## src/rtl/ifu_ibus_ctrl.sv

```systemverilog
// ifu_ibus_ctrl: instruction-bus request controller between fetch and the instruction bus.
//
// Issues single-outstanding word reads on a req/gnt/rvalid bus for fetch's next_pc and
// returns the word for fetch's current pc. A one-entry hold buffer keeps the last returned
// word presented while fetch stalls. Responses whose address no longer matches pc are
// stored but never shown as valid.
//
// Ports:
//   cpu_clk, cpu_rstn        clock, asynchronous active-low reset
//   next_pc, pc              fetch next and current pc
//   instr_read_data_valid    instruction for pc is present
//   instr_read_data          instruction word, 0 when not valid
//   ibus_req, ibus_addr      bus read request and address (held until ibus_gnt)
//   ibus_gnt                 request accepted this cycle
//   ibus_rvalid, ibus_rdata  read response
//   ibus_err                 bus error, qualified by ibus_rvalid (KRV_IBUS_ERR_EN only)
//   instr_access_fault       valid word carries a bus error (KRV_IBUS_ERR_EN only)
//
// Build option: define KRV_IBUS_ERR_EN to add bus-error tracking and the fault output.

module ifu_ibus_ctrl #(
  parameter int unsigned ADDR_WIDTH  = 32,
  parameter int unsigned INSTR_WIDTH = 32
) (
  input  logic                   cpu_clk,
  input  logic                   cpu_rstn,
  input  logic [ADDR_WIDTH-1:0]  next_pc,
  input  logic [ADDR_WIDTH-1:0]  pc,
  output logic                   instr_read_data_valid,
  output logic [INSTR_WIDTH-1:0] instr_read_data,
`ifdef KRV_IBUS_ERR_EN
  input  logic                   ibus_err,
  output logic                   instr_access_fault,
`endif
  output logic                   ibus_req,
  output logic [ADDR_WIDTH-1:0]  ibus_addr,
  input  logic                   ibus_gnt,
  input  logic                   ibus_rvalid,
  input  logic [INSTR_WIDTH-1:0] ibus_rdata
);

  typedef enum logic [1:0] {StIdle, StReq, StWait} state_e;

  state_e                 state_q, state_d;
  logic                   ibus_req_q, ibus_req_d;
  logic [ADDR_WIDTH-1:0]  ibus_addr_q, ibus_addr_d;
  logic [ADDR_WIDTH-1:0]  req_tag_q, req_tag_d;
  logic                   hold_vld_q, hold_vld_d;
  logic [ADDR_WIDTH-1:0]  hold_tag_q, hold_tag_d;
  logic [INSTR_WIDTH-1:0] hold_data_q, hold_data_d;
`ifdef KRV_IBUS_ERR_EN
  logic                   hold_err_q, hold_err_d;
`endif

  logic issue;
  logic byp;
  logic hit;

  always_ff @(posedge cpu_clk or negedge cpu_rstn) begin
    if (!cpu_rstn) begin
      state_q     <= StIdle;
      ibus_req_q  <= 1'b0;
      ibus_addr_q <= '0;
      req_tag_q   <= '0;
      hold_vld_q  <= 1'b0;
      hold_tag_q  <= '0;
      hold_data_q <= '0;
`ifdef KRV_IBUS_ERR_EN
      hold_err_q  <= 1'b0;
`endif
    end else begin
      state_q     <= state_d;
      ibus_req_q  <= ibus_req_d;
      ibus_addr_q <= ibus_addr_d;
      req_tag_q   <= req_tag_d;
      hold_vld_q  <= hold_vld_d;
      hold_tag_q  <= hold_tag_d;
      hold_data_q <= hold_data_d;
`ifdef KRV_IBUS_ERR_EN
      hold_err_q  <= hold_err_d;
`endif
    end
  end

  always_comb begin
    state_d     = state_q;
    ibus_req_d  = ibus_req_q;
    ibus_addr_d = ibus_addr_q;
    req_tag_d   = req_tag_q;
    hold_vld_d  = hold_vld_q;
    hold_tag_d  = hold_tag_q;
    hold_data_d = hold_data_q;
`ifdef KRV_IBUS_ERR_EN
    hold_err_d  = hold_err_q;
`endif
    issue       = 1'b0;

    case (state_q)
      StIdle: begin
        // Nothing to fetch if the held word already covers next cycle's pc.
        if (!(hold_vld_q && (hold_tag_q == next_pc))) begin
          issue = 1'b1;
        end
      end
      StReq: begin
        // Request and address stay put until accepted, even across a redirect.
        if (ibus_gnt) begin
          ibus_req_d = 1'b0;
          state_d    = StWait;
        end
      end
      StWait: begin
        if (ibus_rvalid) begin
          hold_data_d = ibus_rdata;
          hold_tag_d  = req_tag_q;
          hold_vld_d  = 1'b1;
`ifdef KRV_IBUS_ERR_EN
          hold_err_d  = ibus_err;
`endif
          if (next_pc != req_tag_q) begin
            issue = 1'b1;
          end else begin
            state_d = StIdle;
          end
        end
      end
      default: state_d = StIdle;
    endcase

    // A new request invalidates the hold buffer, overriding any capture above.
    if (issue) begin
      ibus_addr_d = next_pc;
      req_tag_d   = next_pc;
      ibus_req_d  = 1'b1;
      hold_vld_d  = 1'b0;
`ifdef KRV_IBUS_ERR_EN
      hold_err_d  = 1'b0;
`endif
      state_d     = StReq;
    end
  end

  always_comb begin
    byp = (state_q == StWait) && ibus_rvalid && (req_tag_q == pc);
    hit = hold_vld_q && (hold_tag_q == pc);
    instr_read_data_valid = byp || hit;
    if (byp) begin
      instr_read_data = ibus_rdata;
    end else if (hit) begin
      instr_read_data = hold_data_q;
    end else begin
      instr_read_data = '0;
    end
`ifdef KRV_IBUS_ERR_EN
    instr_access_fault = (byp && ibus_err) || (hit && hold_err_q);
    if (instr_access_fault) begin
      instr_read_data = '0;
    end
`endif
  end

  assign ibus_req  = ibus_req_q;
  assign ibus_addr = ibus_addr_q;

endmodule

```

## config.mk

```make
export PLATFORM = asap7
export DESIGN_NAME = ifu_ibus_ctrl
export DESIGN_NICKNAME = d
export VERILOG_FILES = /design/src/rtl/ifu_ibus_ctrl.sv
export SDC_FILE = /design/constraint.sdc
export NUM_CORES = 1
export LEC_CHECK = 0
export BUFFER_PORTS_ARGS = -buffer_cell BUFx2_ASAP7_75t_R
export CAP_MARGIN = 20
export CORE_AREA = 1 1 21.1 21.3
export CORNER = BC
export DETAILED_ROUTE_END_ITERATION = 8
export DIE_AREA = 0 0 22.1 22.3
export GPL_TIMING_DRIVEN = 0
export SLEW_MARGIN = 30
export SYNTH_ARGS = -nofsm -noshare
export SYNTH_HDL_FRONTEND = slang
export SYNTH_SLANG_ARGS = --single-unit
export TNS_END_PERCENT = 30
```

## constraint.sdc

```tcl
# times in ps, capacitances in fF
create_clock -name cpu_clk -period 270 [get_ports cpu_clk]
set_input_delay 54 -clock cpu_clk [delete_from_list [all_inputs] [get_ports cpu_clk]]
set_output_delay 54 -clock cpu_clk [all_outputs]
set_load 1 [all_outputs]
```

==> results of run 1 <==
## final cells by class
type,instances,area share (%)
Clock inverter,6,0.429
Sequential cell,100,30.2
Inverter,71,2.47
Clock buffer,10,0.916
Timing Repair Buffer,185,11.7
Buffer,35,2.67
Tie cell,100,3.48
Multi-Input combinational cell,464,44.8
Tap cell,148,3.43
## worst max path at each step
stage,end,slack [ps],depth (start not counted)
after floorplan,instr_read_data[10],3,7
after global placement,instr_read_data[23],-50,9
after detailed placement,instr_read_data[27],-50,9
after CTS,instr_read_data[27],-85,8
after global routing,instr_read_data[23],-96,8
final,instr_read_data[22],-88,8
## critical path, stage by stage, from the launching register on
cell and delay (ps):
DFFASRHQNx1 55, XOR2x2 29, AND4x1 22, AND4x1 34, AND4x2 43, BUFx6f 21
AND2x4 14, AO31x2 17, BUFx3 13
## cell families after synthesis
group | after synthesis | synth area share (%)
buffers and inverters | 106 | 6.24
other | 1 | 0.0439
AOI/OAI and AO/OA | 202 | 25.4
and+or+nand+nor | 175 | 16.4
DFF | 100 | 38.1
xor gates and xnor gates | 86 | 13.9
## through the flow
step	setup slack, ps	power [mW]	TNS [ps]	hold WS [ps]	area, µm²
floorplan	2.53	2.69	0	37.0	104
global placement	-50.1	3.08	-1505	38.4	120
detailed placement	-49.7	3.09	-1508	38.7	121
CTS	-84.6	3.48	-2677	6.11	124
global route	-96.0	3.59	-3076	0.165	126
finish	-88.3	3.48	-2821	2.34	126
## registers in the layout, summed over array words and instances (netlist names)
| name | cells |
|---|---|
| ibus_req | 1 |
| state_q | 2 |
| hold_data_q | 32 |
| hold_tag_q | 32 |
| hold_vld_q | 1 |
| req_tag_q | 32 |
## timing repair
item,4_1_cts,5_1_grt
endpoints found under the setup margin,33,33
cloned,0,4
pin swaps,2,15
resized for setup,11,37
setup buffers,12,3
## power groups by stage
stage	clock [mW]	sequential [mW]	combinational (mW)
6_report	0.337	1.26	1.88
3_5_place_dp	0	1.29	1.80
2_1_floorplan	0	1.24	1.45
3_3_place_gp	0	1.30	1.79
4_1_cts	0.341	1.26	1.88
5_1_grt	0.354	1.28	1.96
## synth_stat cells, drive strengths merged, types with 2 or more instances
cell type / number / area, µm²
OA22: 6 / 0.875
OR4: 3 / 0.306
OAI21: 3 / 0.350
AND2: 65 / 5.69
AO21: 71 / 6.21
OR3: 2 / 0.175
NAND2: 50 / 4.37
AO31: 33 / 7.70
AND5: 7 / 0.991
AOI22: 6 / 0.875
NOR2: 7 / 0.612
OA211: 39 / 4.55
DFFASRHQN: 100 / 37.9
OA21: 38 / 3.88
INV: 71 / 3.11
BUF: 35 / 3.11
XOR2: 85 / 13.6
OAI22: 2 / 0.292
OR2: 8 / 0.700
AND3: 5 / 0.437
AND4: 26 / 2.68
## layer usage
layer / share of wire [%] / GRT usage (%) / wire, µm
M7: 0 / 0 / 0
M6: 0 / 0 / 0
M5: 5.2 / 2.60 / 162
M4: 11 / 2.17 / 333
M3: 45 / 13.6 / 1390
M2: 39 / 17.7 / 1210
==> results.tsv, run 1 <==
metric	value	unit
run status	finished with violations	
failing checks	setup timing	
Max clock buf depth	2	
commonest non-fill, non-tap cell in the layout	BUFx2	
Distinct cells, synth	35	
Pre-antenna DRT Iters	4	
ys async rst share	100	%
Fillers	1951	
register area share after synthesis	38.1	%
R2R Path End	req_tag_q[13]$_DFFE_PN0P_	
cts bufs inserted	9	
Via-to-Cell Ratio	7.04	
commonest non-fill, non-tap cells in the layout	166 x BUFx2, 100 x DFFASRHQNx1, 100 x TIEHIx1	
VDD IR-drop max	5.42	mV
Reg2Reg Depth	8	
clk_skew	5.69	ps
antenna cells	0	
Syn Std Cell Area	99.6	µm²
WS Path Type	reg2out	
Crit Path Max Fanout	5	
startpoint types	register	
first-pass GRT wire length	4360	µm
RD Place Congestion	0.583	
reg2reg setup slack	14	ps
Final HPWL DP	2440	µm
reg2reg start	req_tag_q[31]$_DFFE_PN0P_	
final worst-path cycle share	133	%
full die area	493	µm²
wire per inst	2.77	µm
Slew Viols, Final	0	
Area growth syn-to-layout	26.3	%
Initial Util	24.9	%
CTS tree	done	
Post-Synthesis Cells	670	
Slew @ Worst Pin	113	ps
maximum number of pins on one net before global-route repair	42	
via count	7873	
# rows	74	
register bit total from synthesis	100	
crit path launch	req_tag_q[23]$_DFFE_PN0P_	
Lkg Pwr	71.4	nW
clock group share of total power	9.7	%
WP data required	216	ps
Die X	22.1	µm
synth warn	1	
Worst slew margin	64.6	%
fin cells	1119	
fmax	2790	MHz
Worst Hold Class	in2async	
setup violators final	33	
Clock Tree Root	BUFx4	
area of the multi-input gates	56.3	µm²
min Tclk post-route	358	ps
Flop pwr share	36.2	%
# nets final	1066	
Post-synth top flop	DFFASRHQNx1	
Gate power share	54.1	%
cts hold-fix bufs	0	
Worst EP arrival	304	ps
final core utilization	31.4	%
Switch Pwr	1.29	mW
final hold violations	0	
Max Cap Violations	0	
htree depth	3	
PnR worst setup slack	-88.3	ps
1st-iter DRT viols	112	
Synth Area per Inst	0.149	µm²
Sink Count	100	
number of routed nets with antenna violations	0	
Ports	166	
core area	400	µm²
all-layer global routing usage	7.35	%
RSZ-0062 raised after global routing	true	
Die Y	22.3	µm
Register Area	37.9	µm²
P_int	2.19	mW
PwrDens	27700	mW/mm²
Worst-Skew Late Latency	53	ps
DRC Markers	0	
switch share	37.2	%
I/O Buffers	165	
dpl cells	1084	
grt total ovfl	0	
share of layout cells above drive strength 1	53.2	%
vias in the first global route	6954	
nature of the critical path endpoint	output pin	
Total Wirelength	3100	µm
clk slew on worst S/H paths	25	ps
Power figures use the tool's default switching activity.
==> run 2: changes to the inputs <==
--- a/config.mk
+++ b/config.mk
@@ -12,6 +12,7 @@
 export DETAILED_ROUTE_END_ITERATION = 8
 export DIE_AREA = 0 0 22.1 22.3
 export GPL_TIMING_DRIVEN = 0
+export SKIP_CTS_REPAIR_TIMING = 1
 export SLEW_MARGIN = 30
 export SYNTH_ARGS = -nofsm -noshare
 export SYNTH_HDL_FRONTEND = slang
==> results.tsv, run 2 (synthesis results as in run 1) <==
metric	value	unit	change
run status	finished with violations		
failing checks	setup timing		
core area	400	µm²	unchanged
Largest regs	hold_data_q x32, hold_tag_q x32, req_tag_q x32		
1st-iter DRT viols	145		+29%
all-layer global routing usage	7.27	%	-0.074 points
# rows	74		unchanged
Worst slew margin	63.6	%	-0.98 points
clk_skew	5.46	ps	-0.239 ps
critical-path cell list	XOR2x2 -> AND4x1 -> AND5x2 -> AND4x2 -> BUFx6f -> AND2x2 -> AO31x2 -> BUFx2		
Initial Util	24.9	%	unchanged
final hold violations	0		unchanged
Final HPWL DP	2440	µm	unchanged
Slew @ Worst Pin	116	ps	+3.14 ps
share of layout cells above drive strength 1	53.2	%	unchanged
Max clock buf depth	2		unchanged
final core utilization	31.4	%	about the same
Sink Count	100		unchanged
Placement Setup Slack	-49.7	ps	unchanged
placed inst area	121	µm²	unchanged
PnR worst setup slack	-87.7	ps	+0.593 ps
RSZ-0062 raised after global routing	true		
Worst Hold Class	in2async		
WS Path Type	reg2out		
CTS tree	done		
via count	7885		+0.15%
VDD IR-drop max	5.44	mV	+0.27%
I/O Buffers	165		unchanged
Ports	166		unchanged
final instance area	126	µm²	about the same
clk slew on worst S/H paths	24	ps	about the same
DRC Markers	0		unchanged
# nets final	1066		unchanged
vias in the first global route	6880		-1.1%
startpoint types	register		
commonest non-fill, non-tap cells in the layout	163 x BUFx2, 100 x DFFASRHQNx1, 100 x TIEHIx1		
Slew Viols, Final	0		unchanged
setup violators final	33		unchanged
total power draw	3.47	mW	-0.25%
Crit-path slowest cell	DFFASRHQNx1		
critical path's largest stage delay	53	ps	-2 ps
Pre-antenna DRT Iters	3		-1
antenna cells	0		unchanged
min Tclk post-route	358	ps	-0.593 ps
Max Cap Violations	0		unchanged
Via-to-Cell Ratio	7.05		+0.15%
Area growth syn-to-layout	26.3	%	about the same
PwrDens	27600	mW/mm²	-0.27%
htree depth	3		unchanged
Worst-Skew Late Latency	52	ps	about the same
Total Wirelength	3070	µm	-0.94%
Worst EP arrival	304	ps	about the same
number of routed nets with antenna violations	0		unchanged
wire per inst	2.74	µm	-0.94%
WP data required	216	ps	about the same
Die X	22.1	µm	unchanged
RD Place Congestion	0.583		unchanged
grt total ovfl	0		unchanged
Crit Path Max Fanout	5		unchanged
commonest non-fill, non-tap cell in the layout	BUFx2		
fmax	2800	MHz	+0.17%
Clock Tree Root	BUFx4		
Die Y	22.3	µm	unchanged
cts bufs inserted	9		unchanged
nature of the critical path endpoint	output pin		
maximum number of pins on one net before global-route repair	42		unchanged
hold_ws	0.897	ps	-1.45 ps
first-pass GRT wire length	4320	µm	-0.96%
Lkg Pwr	71.4	nW	about the same
final worst-path cycle share	132	%	-0.22 points
full die area	493	µm²	unchanged
[run 2: layout make-up]
class	count	area, µm²
buffer	35	3.32
clock buffer	10	1.15
clock inverter	6	0.539
fill	1955	275
inverter	71	3.11
multi-input combinational	464	56.3
sequential	100	37.9
tap	148	4.32
tie	100	4.37
timing repair buffer	185	14.7
[run 2: worst max-delay path, delay by kind of cell, from the launching register on]
family,cells,cell delay [ps]
simple gates,4,116
buf+inv,2,33
xor+xnor,1,29
flops,1,53
compound gates,1,17
[run 2: per-stage QoR]
stage               setup TNS [ps]  instances
global route                 -3085       1119
finish                       -2811       1119
CTS                          -2928       1100
floorplan                        0        769
detailed placement           -1508       1084
global placement             -1505       1082
[run 2: path summary, 6_finish.rpt]
path                                      startpoint                          to  slack (ps)  cells past startpoint
max in group asynchronous                   cpu_rstn  hold_tag_q[13]$_DFFE_PN0P_         159                      3
setup reg to reg           req_tag_q[31]$_DFFE_PN0P_   req_tag_q[13]$_DFFE_PN0P_          14                      8
setup / recovery            req_tag_q[2]$_DFFE_PN0P_          instr_read_data[3]         -88                      8
hold reg to reg                 ibus_req$_DFFE_PN0P_        ibus_req$_DFFE_PN0P_          39                      1
min in group cpu_clk                        ibus_gnt      state_q[0]$_DFFE_PN0P_          15                      3
hold / removal                              cpu_rstn  hold_data_q[4]$_DFFE_PN0P_         0.9                      1
[run 2: routing by layer]
layer  wire length, µm  vias up  global-route usage [%]
M6                   0        0                       0
M4                 327       91                    2.17
M5                 146        0                    2.40
M1                   -     2782                       -
M7                   0        -                       0
M3                1400      521                    13.6
M2                1200     4491                    17.5
[run 2: power breakdown]
part	internal [mW]	switching [mW]
registers	0.959	0.314
logic	1.11	0.757
clock network	0.121	0.214
total	2.19	1.29
